===== config.mk =====
export PLATFORM = ihp-sg13g2
export DESIGN_NAME = mdio_master_flat
export DESIGN_NICKNAME = d
export VERILOG_FILES = /design/src/rtl/mdio_pkg.sv /design/src/rtl/mdio_master_if.sv /design/src/rtl/mdc_gen.sv /design/src/rtl/mdio_master.sv /design/src/flat_wrapper.sv
export SDC_FILE = /design/constraint.sdc
export NUM_CORES = 1
export LEC_CHECK = 0
export BUFFER_PORTS_ARGS = -buffer_cell sg13g2_buf_2
export CELL_PAD_IN_SITES_DETAIL_PLACEMENT = 1
export CELL_PAD_IN_SITES_GLOBAL_PLACEMENT = 2
export CORE_ASPECT_RATIO = 1.4
export CORE_MARGIN = 24
export CORE_UTILIZATION = 35
export DETAILED_ROUTE_END_ITERATION = 8
export HOLD_SLACK_MARGIN = 0.08
export PLACE_DENSITY = 0.86
export SLEW_MARGIN = 20
export SYNTH_ARGS = -nofsm -noshare
export SYNTH_HDL_FRONTEND = slang
export SYNTH_SLANG_ARGS = --single-unit
export TNS_END_PERCENT = 50

===== constraint.sdc =====
create_clock -name sysclk -period 2.25 [get_ports sysclk]
set_clock_uncertainty 0.05 [all_clocks]
set_input_delay 0.3375 -clock sysclk [delete_from_list [all_inputs] [get_ports sysclk]]
set_output_delay 0.3375 -clock sysclk [all_outputs]
set_load 0.01 [all_outputs]

===== src/rtl/mdio_pkg.sv =====
// Shared Clause-22 MDIO constants, FSM encoding and frame builder.
// Used by mdio_master and mdc_gen.
package mdio_pkg;

  localparam logic [2:0] ST_IDLE  = 3'd0;
  localparam logic [2:0] ST_PRE   = 3'd1;
  localparam logic [2:0] ST_FRAME = 3'd2;
  localparam logic [2:0] ST_TA    = 3'd3;
  localparam logic [2:0] ST_DATA  = 3'd4;
  localparam logic [2:0] ST_DONE  = 3'd5;

  localparam logic [1:0] MDIO_ST    = 2'b01;
  localparam logic [1:0] MDIO_OP_RD = 2'b10;
  localparam logic [1:0] MDIO_OP_WR = 2'b01;

  localparam int MDIO_FRAME_BITS = 32;
  localparam int MDIO_CLK_DIV    = 10;

  function automatic logic [31:0] mdio_frame(
    input logic        rd,
    input logic [4:0]  phy,
    input logic [4:0]  ra,
    input logic [15:0] data
  );
    return {MDIO_ST, rd ? MDIO_OP_RD : MDIO_OP_WR,
            phy, ra, 2'b10, data};
  endfunction

endpackage


===== src/rtl/mdio_master_if.sv =====
// Register-file request/response bundle of the MDIO master.
// master = requester side, slave = mdio_master side.
interface mdio_master_if;
  logic        req;
  logic        req_rd;
  logic [4:0]  phy_addr;
  logic [4:0]  reg_addr;
  logic [15:0] wr_data;
  logic        busy;
  logic        done;
  logic [15:0] rd_data;
  logic        ta_err;

  modport master (
    output req, req_rd, phy_addr, reg_addr, wr_data,
    input  busy, done, rd_data, ta_err
  );

  modport slave (
    input  req, req_rd, phy_addr, reg_addr, wr_data,
    output busy, done, rd_data, ta_err
  );
endinterface


===== src/rtl/mdc_gen.sv =====
// MDC divider: CLK_DIV sysclk cycles per half period, low when idle.
// rise_o/fall_o flag the sysclk edge on which mdc changes.
module mdc_gen
  import mdio_pkg::*;
#(
  parameter int CLK_DIV = MDIO_CLK_DIV
) (
  input  logic clk_i,
  input  logic rst_i,
  input  logic en_i,
  output logic mdc_o,
  output logic rise_o,
  output logic fall_o
);

  localparam int CW = $clog2(CLK_DIV);

  logic [CW-1:0] cnt_q;
  logic          mdc_q;
  logic          last;

  assign last   = en_i && (cnt_q == CW'(CLK_DIV - 1));
  assign rise_o = last && !mdc_q;
  assign fall_o = last && mdc_q;
  assign mdc_o  = mdc_q;

  always_ff @(posedge clk_i) begin
    if (rst_i || !en_i) begin
      cnt_q <= '0;
      mdc_q <= 1'b0;
    end else if (last) begin
      cnt_q <= '0;
      mdc_q <= ~mdc_q;
    end else begin
      cnt_q <= cnt_q + 1'b1;
    end
  end

endmodule


===== src/rtl/mdio_master.sv =====
// Clause-22 MDIO master: preamble, ST/OP/PHYAD/REGAD, TA, 16-bit data.
// Optional frame log behind MDIO_MASTER_DEBUG_EN.
module mdio_master
  import mdio_pkg::*;
#(
  parameter int CLK_DIV      = MDIO_CLK_DIV,
  parameter int PREAMBLE_LEN = 32
) (
  input  logic         sysclk,
  input  logic         reset,
  mdio_master_if.slave bus,
  output logic         mdc,
  output logic         mdio_o,
  output logic         mdio_t,
  input  logic         mdio_i,
  input  logic [15:0]  reg_raddr,
  output logic [31:0]  reg_rdata
);

  localparam logic [5:0] PRE_LAST = 6'(PREAMBLE_LEN - 1);

  logic [2:0]  state_q, state_d;
  logic [5:0]  bit_q, bit_d;
  logic [31:0] sh_q, sh_d;
  logic        mdo_q, mdo_d;
  logic        mdt_q, mdt_d;
  logic        rd_q;
  logic [15:0] rdata_q;
  logic        taerr_q;
  logic        run, rise, fall, shifting, sin, fin;

  assign run = (state_q != ST_IDLE) && (state_q != ST_DONE);

  mdc_gen #(.CLK_DIV(CLK_DIV)) u_mdc (
    .clk_i  (sysclk),
    .rst_i  (reset),
    .en_i   (run),
    .mdc_o  (mdc),
    .rise_o (rise),
    .fall_o (fall)
  );

  // Header bits rotate back into place; TA/DATA of a read take mdio_i.
  assign shifting = (state_q == ST_FRAME) || (state_q == ST_TA)
                 || (state_q == ST_DATA);
  assign sin = (rd_q && state_q != ST_FRAME) ? mdio_i : sh_q[31];

  always_comb begin
    state_d = state_q;
    bit_d   = bit_q;
    sh_d    = sh_q;
    mdo_d   = mdo_q;
    mdt_d   = mdt_q;
    unique case (state_q)
      ST_IDLE: if (bus.req) begin
        state_d = ST_PRE;
        bit_d   = '0;
        sh_d    = mdio_frame(bus.req_rd, bus.phy_addr,
                             bus.reg_addr, bus.wr_data);
        mdt_d   = 1'b0;
        mdo_d   = 1'b1;
      end
      ST_PRE: if (fall) begin
        if (bit_q == PRE_LAST) begin
          state_d = ST_FRAME;
          bit_d   = '0;
        end else bit_d = bit_q + 6'd1;
      end
      ST_FRAME: if (fall) begin
        if (bit_q == 6'd13) begin
          state_d = ST_TA;
          bit_d   = '0;
        end else bit_d = bit_q + 6'd1;
      end
      ST_TA: if (fall) begin
        if (bit_q == 6'd1) begin
          state_d = ST_DATA;
          bit_d   = '0;
        end else bit_d = bit_q + 6'd1;
      end
      ST_DATA: if (fall) begin
        if (bit_q == 6'd15) state_d = ST_DONE;
        else bit_d = bit_q + 6'd1;
      end
      ST_DONE: state_d = ST_IDLE;
      default: state_d = ST_IDLE;
    endcase
    if (rise && shifting) sh_d = {sh_q[30:0], sin};
    if (fall) begin
      mdt_d = (state_d == ST_DONE) || (rd_q &&
              (state_d == ST_TA || state_d == ST_DATA));
      mdo_d = (state_d == ST_PRE || mdt_d) ? 1'b1 : sh_q[31];
    end
  end

  assign fin = (state_q == ST_DATA) && (state_d == ST_DONE);

  always_ff @(posedge sysclk) begin
    if (reset) begin
      state_q <= ST_IDLE;
      bit_q   <= '0;
      sh_q    <= '0;
      mdo_q   <= 1'b1;
      mdt_q   <= 1'b1;
      rd_q    <= 1'b0;
      rdata_q <= '0;
      taerr_q <= 1'b0;
    end else begin
      state_q <= state_d;
      bit_q   <= bit_d;
      sh_q    <= sh_d;
      mdo_q   <= mdo_d;
      mdt_q   <= mdt_d;
      if (state_q == ST_IDLE && bus.req) rd_q <= bus.req_rd;
      if (fin && rd_q) begin
        rdata_q <= sh_q[15:0];
        taerr_q <= sh_q[16];
      end
    end
  end

  assign mdio_o      = mdo_q;
  assign mdio_t      = mdt_q;
  assign bus.busy    = run;
  assign bus.done    = (state_q == ST_DONE);
  assign bus.rd_data = rdata_q;
  assign bus.ta_err  = taerr_q;

  logic unused_raddr;
  assign unused_raddr = ^reg_raddr;

`ifdef MDIO_MASTER_DEBUG_EN
  logic [31:0] log_q [16];
  logic [3:0]  ptr_q;
  logic [15:0] cnt_q;
  logic [31:0] dbg_q;

  // Log survives reset so a post-mortem read still shows history.
  always_ff @(posedge sysclk) begin
    if (!reset && state_q == ST_DONE) log_q[ptr_q] <= sh_q;
  end

  always_ff @(posedge sysclk) begin
    if (reset) begin
      ptr_q <= '0;
      cnt_q <= '0;
      dbg_q <= '0;
    end else begin
      if (state_q == ST_DONE) begin
        ptr_q <= ptr_q + 4'd1;
        cnt_q <= cnt_q + 16'd1;
      end
      if (reg_raddr[7:4] == 4'hc) dbg_q <= log_q[reg_raddr[3:0]];
      else if (reg_raddr[7:0] == 8'hbf) dbg_q <= {ptr_q, 12'd0, cnt_q};
      else dbg_q <= '0;
    end
  end

  assign reg_rdata = dbg_q;
`else
  assign reg_rdata = '0;
`endif

endmodule


===== src/flat_wrapper.sv =====
// flat-port wrapper written by rule: the top's interface ports become plain ports
module mdio_master_flat import mdio_pkg::*;
#(
  parameter int CLK_DIV      = MDIO_CLK_DIV,
  parameter int PREAMBLE_LEN = 32
)
  (sysclk, reset, mdc, mdio_o, mdio_t, mdio_i, reg_raddr, reg_rdata, bus_req, bus_req_rd, bus_phy_addr, bus_reg_addr, bus_wr_data, bus_busy, bus_done, bus_rd_data, bus_ta_err);
  mdio_master_if bus_i ();
  input  logic sysclk;
  input  logic reset;
  output logic mdc;
  output logic mdio_o;
  output logic mdio_t;
  input  logic mdio_i;
  input  logic [15:0] reg_raddr;
  output logic [31:0] reg_rdata;
  input wire logic [$bits(bus_i.req)-1:0] bus_req;
  input wire logic [$bits(bus_i.req_rd)-1:0] bus_req_rd;
  input wire logic [$bits(bus_i.phy_addr)-1:0] bus_phy_addr;
  input wire logic [$bits(bus_i.reg_addr)-1:0] bus_reg_addr;
  input wire logic [$bits(bus_i.wr_data)-1:0] bus_wr_data;
  output wire logic [$bits(bus_i.busy)-1:0] bus_busy;
  output wire logic [$bits(bus_i.done)-1:0] bus_done;
  output wire logic [$bits(bus_i.rd_data)-1:0] bus_rd_data;
  output wire logic [$bits(bus_i.ta_err)-1:0] bus_ta_err;
  assign bus_i.req = bus_req;
  assign bus_i.req_rd = bus_req_rd;
  assign bus_i.phy_addr = bus_phy_addr;
  assign bus_i.reg_addr = bus_reg_addr;
  assign bus_i.wr_data = bus_wr_data;
  assign bus_busy = bus_i.busy;
  assign bus_done = bus_i.done;
  assign bus_rd_data = bus_i.rd_data;
  assign bus_ta_err = bus_i.ta_err;
  mdio_master #(.CLK_DIV(CLK_DIV), .PREAMBLE_LEN(PREAMBLE_LEN)) u_core (.sysclk(sysclk), .reset(reset), .bus(bus_i), .mdc(mdc), .mdio_o(mdio_o), .mdio_t(mdio_t), .mdio_i(mdio_i), .reg_raddr(reg_raddr), .reg_rdata(reg_rdata));
endmodule

==> summary.md, run 1 <==
| Metric | Value |
|---|---|
| # DRC | `0` |
| WP data required | `2350 ps` |
| Initial antenna violation count | `0` |
| Area contributors post-synth | `dfrbpq_1 (47%), nor2_1 (7.6%), mux2_1 (7.2%)` |
| Syn-to-layout area delta | `24.3%` |
| Max-Cap Viols | `0` |
| Clock Path Buffers | `2` |
| Overflow after GRT | `0` |
| Mapped Cells | `428` |
| Root Buffer | `buf_8` |
| First-pass DRT Iterations | `4` |
| Leakage | `657 nW` |
| Hold buffers post-CTS | `0` |
| Area taken by multi-input logic gates | `2980 µm²` |
| Cell Area, Synth | `6840 µm²` |
| Crit-path max cell delay | `220 ps` |
| H-tree Lvls | `4` |
| # fillers | `1371` |
| Setup crit start kind | `flip-flop` |
| Outcome | `finished, violations left` |
| # Post-CTS Setup Buffers | `0` |
| Die area | `35400 µm²` |
| Max-fanout violation count | `1` |
| Gpl congestion | `0.546` |
| Die extent in y | `213 µm` |
| Setup violators final | `0` |
| Share of Yosys cell area claimed by the top area cell type | `0.473` |
| Pins Over Slew Limit | `0` |
| Final WL | `14800 µm` |
| RSZ-0062 raised after global routing | `false` |
| Most common cell after layout, fill and taps aside | `nor2_1` |
| Final Cycle Share | `0.792` |
| DR vias/cell | `5.32` |
| Io pins | `101` |
| Antenna-violating nets left | `0` |
| Slew headroom | `0.853` |
| Core Region | `19200 µm²` |
| Via count of the first global-routing pass | `3329` |
| Yosys cell types | `38` |
| Pwr Total | `3.36 mW` |
| Utilization after layout | `0.443` |
| Hpwl dp | `11900 µm` |
| WL Metal3 | `6160 µm` |
| Peak VDD IR | `5.98 mV` |
| CP endpoint kind | `flip-flop` |
| Largest net degree at the start of global routing | `17` |
| Critical-path cell list | `buf_1, nor2_2, and2_2, nor2_2, nor4_2, buf_1, buf_1, nor2_1, nor3_1` |
| Vias post-DR | `3095` |
| I/O Buffers | `52` |
| WL Metal2 | `8470 µm` |
| CP Max Fanout | `8` |
| Flop and latch count out of synthesis | `66` |
| Clock sink count | `66` |
| CP max-delay cell | `nor4_2` |
| DR WL/cell | `25.4 µm` |
| DRT iter0 DRCs | `110` |
| CTS tree | `built` |
| Tmin final | `1780 ps` |
| Worst-margin pin slew | `368 ps` |
| PD cells | `396 nW/µm²` |
| Yosys Warn Count | `1` |
| Metal4 WL | `137 µm` |
| Layout cell share with drive strength beyond 1 | `0.167` |
| N_diodes | `0` |
| Final hold vios | `0` |
| Die width | `166 µm` |
| Mapped Avg Cell Area | `16.0 µm²` |
| Post-Route Setup TNS | `0 ps` |
| Total CTS buffers | `17` |
| Tapcell Cnt | `0` |
| FF/Latch Area | `3230 µm²` |
| WP data arrival | `1890 ps` |
| Synth area leader | `dfrbpq_1` |
| Commonest non-fill, non-tap cells in the layout | `nor2_1 (72), dfrbpq_1 (66), tiehi (66)` |
| Starting density of the core | `0.356` |
| Most used cell, CP | `buf_1` |
| Global-route wire length before repair | `23000 µm` |
| Crit Path Class | `flip-flop to flip-flop` |
| Clock slew at reported path FFs | `30 ps` |
| Failing checks | `fanout limit` |
| Hold Path Class | `input pin to flip-flop` |
| Fmax achieved | `561 MHz` |
| Register area share after synthesis | `0.473` |
| PostCTS Resize Cnt | `0` |
| Net count, final | `617` |
| GRT Total Usage | `0.0582` |
| Core Rows | `43` |
| Clk Latency, worst-skew pair | `300 ps` |
-- per-layer routing --
metal | global-route usage | up-vias | share of wire
Metal3 | 0.0838 | 40 | 0.42
Metal5 | 0 | - | 0
Metal1 | - | 1678 | -
Metal4 | 0 | 0 | 0.0093
Metal2 | 0.158 | 1377 | 0.57
-- critical path: cells and delay by family, from the launching register on --
family / cells / cell delay [ps]
DFF: 1 / 200
buffers and inverters: 3 / 590
and+or+nand+nor: 6 / 790
-- cells by family after synthesis --
| kind of cell | synth area share |
|---|---|
| other | 0.00212 |
| DFF | 0.473 |
| and+or+nand+nor | 0.278 |
| AOI/OAI and AO/OA | 0.0756 |
| buffers and inverters | 0.0886 |
| xor gates and xnor gates | 0.0106 |
| muxes | 0.0717 |
-- state kept, by name, summed over array words and instances, names as in the netlist, 3 cells and up --
| signal | cells |
|---|---|
| u_core.bit_q | 6 |
| u_core.sh_q | 32 |
| u_core.u_mdc.cnt_q | 4 |
| u_core.state_q | 3 |
| u_core.bus.rd_data | 16 |
-- synthesized netlist by cell type --
cell type and n:
nor2b_1 6, nor3_1 21, nand2b_2 1, tiehi 1, and4_1 1, or4_2 1, or3_1 1, or2_1 2
mux2_1 27, or4_1 1, tielo 1, inv_1 4, and2_1 5, nand2_1 47, nor2_1 72, o21ai_1 16
a21oi_1 35, nor3_2 13, nand4_1 3, dfrbpq_1 66, nor4_2 2, nor4_1 3, nand3_1 11, nand2b_1 5
nand3b_1 3, nor2b_2 1, buf_2 5, xor2_1 2, and4_2 1, and2_2 2, buf_1 43, nor2_2 2
xnor2_1 3, buf_8 9, a22oi_1 5, buf_4 1, and3_1 3, or3_2 3
-- path summary, 6_finish.rpt --
kind	to	slack, ps	cells past startpoint	start
setup / recovery	u_core.sh_q[2]	470	9	u_core.state_q[1]
hold / removal	u_core.bus.rd_data[11]	160	2	reset
setup reg to reg	u_core.sh_q[2]	470	9	u_core.state_q[1]
hold reg to reg	u_core.bus.rd_data[11]	240	2	u_core.bus.rd_data[11]
-- final cells by class --
| type | count | area share |
|---|---|---|
| clock buffer | 17 | 0.0882 |
| clock inverter | 14 | 0.00897 |
| inverter | 4 | 0.00256 |
| multi-input combinational | 298 | 0.351 |
| sequential | 66 | 0.381 |
| tie | 98 | 0.0837 |
| timing repair buffer | 85 | 0.0848 |
-- metrics by stage --
stage	instance area, µm²	hold WS [ps]	setup slack (ps)	cells
2_1_floorplan	7530	224	975	524
4_1_cts	8500	146	452	582
5_1_grt	8500	148	314	582
6_report	8500	163	469	582
3_3_place_gp	7670	230	511	551
3_5_place_dp	7670	234	462	551
-- report_power, final --
| part | internal, mW | switching [mW] |
|---|---|---|
| Clock | 1.08 | 0.447 |
| Combinational | 0.0776 | 0.102 |
| Sequential | 1.63 | 0.0201 |
No activity file was read; power rests on OpenSTA's default activity.
==> inputs of run 2 (changes only) <==
Settings changed: ABC_AREA set to 1, CORE_UTILIZATION 35 to 33, PLACE_DENSITY 0.86 to 0.85.
Clock period 2.25 ns to 1.69 ns, I/O delays scaled along.
==> summary.md, run 2 <==
| Metric | Value |
|---|---|
| Mapped Avg Cell Area | `15.1 µm²` |
| WP data arrival | `1660 ps` |
| Syn-to-layout area delta | `31.4%` |
| Synth cell count leaders | `dfrbpq_1 (66), nor2_1 (61), buf_1 (41)` |
| GRT Total Usage | `0.0546` |
| CP max-delay cell | `nand3_1` |
| Failing checks | `fanout limit` |
| CP Max Fanout | `4` |
| Main flop type after synthesis | `dfrbpq_1` |
| Max-fanout violation count | `1` |
| Starting density of the core | `0.344` |
| Peak VDD IR | `7.54 mV` |
| PD cells | `552 nW/µm²` |
| Initial antenna violation count | `0` |
| Yosys Warn Count | `1` |
| H-tree Lvls | `4` |
| Gpl congestion | `0.573` |
| Clock Path Buffers | `2` |
| Top Layer Used | `Metal4` |
| Final WS setup | `162 ps` |
| Count leader, synth | `dfrbpq_1` |
| Vias post-DR | `2895` |
| Post-Route Setup TNS | `0 ps` |
| Die extent in y | `209 µm` |
| Clk Latency, worst-skew pair | `300 ps` |
| Global-route wire length before repair | `20800 µm` |
| Core Region | `17800 µm²` |
| DRT iter0 DRCs | `115` |
| Commonest non-fill, non-tap cells in the layout | `dfrbpq_1 (66), tiehi (66), nor2_1 (61)` |
| First-pass DRT Iterations | `4` |
| I/O Buffers | `52` |
| Core Rows | `41` |
| N_diodes | `0` |
| CTS tree | `built` |
| Layout cell share with drive strength beyond 1 | `0.167` |
| Metal4 WL | `62 µm` |
| Largest register FFs | `32` |
| WL Metal3 | `5770 µm` |
| CP endpoint kind | `flip-flop` |
| Yosys cell types | `26` |
| Largest net degree at the start of global routing | `17` |
| Via count of the first global-routing pass | `3249` |
| Hpwl dp | `10500 µm` |
| Pins Over Slew Limit | `0` |
| Outcome | `finished, violations left` |
| Die area | `34100 µm²` |
| Clock sink count | `66` |
| Mapped Cells | `404` |
| Root Buffer | `buf_8` |
| Slew headroom | `0.918` |
| WL Metal2 | `7330 µm` |
| # DRC | `0` |
| Fmax achieved | `654 MHz` |
| Leakage | `597 nW` |
| Overflow after GRT | `0` |
| WP data required | `1820 ps` |
| Most flops, register | `u_core.sh_q` |
| Antenna-violating nets left | `0` |
| Crit Path Class | `flip-flop to flip-flop` |
| Pwr Total | `4.44 mW` |
| Cell Area, Synth | `6110 µm²` |
| Setup violators final | `0` |
| Share of Yosys cell area claimed by the top area cell type | `0.529` |
| Final Cycle Share | `0.904` |
| Hold Path Class | `input pin to flip-flop` |
| Final WL | `13200 µm` |
| Setup crit start kind | `flip-flop` |
| Synth area leader | `dfrbpq_1` |
| Tapcell Cnt | `0` |
| Utilization after layout | `0.452` |
| Register area share after synthesis | `0.529` |
| Critical-path cell list | `nor2b_2, inv_1, nor2_1, nand3_1, nand2_1, nand3_1, nor2_2, nor2_1, nor2b_1, nand2_1, a21oi_1, nand2b_1` |
| DR WL/cell | `23.1 µm` |
| Total CTS buffers | `17` |
| Die width | `163 µm` |
| Final hold vios | `0` |
| Flop and latch count out of synthesis | `66` |
| Crit-path max cell delay | `220 ps` |
| Worst hold slack | `126 ps` |
| Tmin final | `1530 ps` |
| Max-Cap Viols | `0` |
| Worst-margin pin slew | `206 ps` |
| # fillers | `1265` |
| DR vias/cell | `5.08` |
| Pre-CTS setup slack | `138 ps` |
| Clock slew at reported path FFs | `30 ps` |
| Io pins | `101` |
| Area contributors post-synth | `dfrbpq_1 (53%), nor2_1 (7.2%), a221oi_1 (6.2%)` |
| Net count, final | `605` |
[run 2: cell count changes after synthesis, moves of 5 or more]
cell      before  now
a21oi_1       35   28
a221oi_1       0   26
and2_1         5    0
buf_8          9    0
inv_1          4   38
mux2_1        27    0
nand2_1       47   33
nand2_2        0    5
nor2_1        72   61
nor2b_1        6   30
nor3_1        21    5
nor3_2        13    2
o21ai_1       16   28
[run 2: repair_timing]
item,CTS,global route
resized for setup,0,1
setup buffers,0,4
setup endpoints to repair,0,14
hold buffers,0,0
[run 2: path summary, 6_finish.rpt]
| kind | start | to | slack (ps) | cells after the start |
|---|---|---|---|---|
| max | u_core.u_mdc.cnt_q[0] | u_core.mdio_t | 160 | 12 |
| min reg2reg | u_core.bus.rd_data[9] | u_core.bus.rd_data[9] | 230 | 2 |
| max reg2reg | u_core.u_mdc.cnt_q[0] | u_core.mdio_t | 160 | 12 |
| min | bus_reg_addr[0] | u_core.sh_q[18] | 130 | 3 |
[run 2: logic make-up (layout without fill, tap and decap cells)]
family | count (synthesis) | in the layout | share of synthesized area
buffers and inverters | 92 | 162 | 0.101
and+or+nand+nor | 158 | 158 | 0.215
xor gates and xnor gates | 1 | 1 | 0.00237
AOI/OAI and AO/OA | 85 | 85 | 0.150
other | 2 | 98 | 0.00237
DFF | 66 | 66 | 0.529
[run 2: report_power, final]
group | switching [mW] | internal, mW
sequential | 0.0236 | 2.18
combinational | 0.134 | 0.0778
clock | 0.586 | 1.44
[run 2: critical path: cells and delay by family, from the launching register on]
family,cells,cell delay [ps]
buf+inv,1,40
simple gates,10,1040
compound gates,1,100
flops,1,200
[run 2: final cells by class]
type / count / area, µm² / area share
tie: 98 / 711 / 0.0885
clock inverter: 14 / 76.2 / 0.00949
sequential: 66 / 3230 / 0.403
timing repair buffer: 88 / 764 / 0.0951
multi-input combinational: 244 / 2250 / 0.280
inverter: 43 / 247 / 0.0307
clock buffer: 17 / 749 / 0.0933
[run 2: routing by layer]
metal | vias to the layer above | GRT usage
Metal1 | 1576 | -
Metal2 | 1296 | 0.142
Metal3 | 23 | 0.0822
Metal4 | 0 | 0
Metal5 | - | 0
[run 2: metrics by stage]
stage          instance area (µm²)  instances
2_1_floorplan                 6810        500
3_3_place_gp                  7160        535
3_5_place_dp                  7160        535
4_1_cts                       7980        566
5_1_grt                       8030        570
6_report                      8030        570
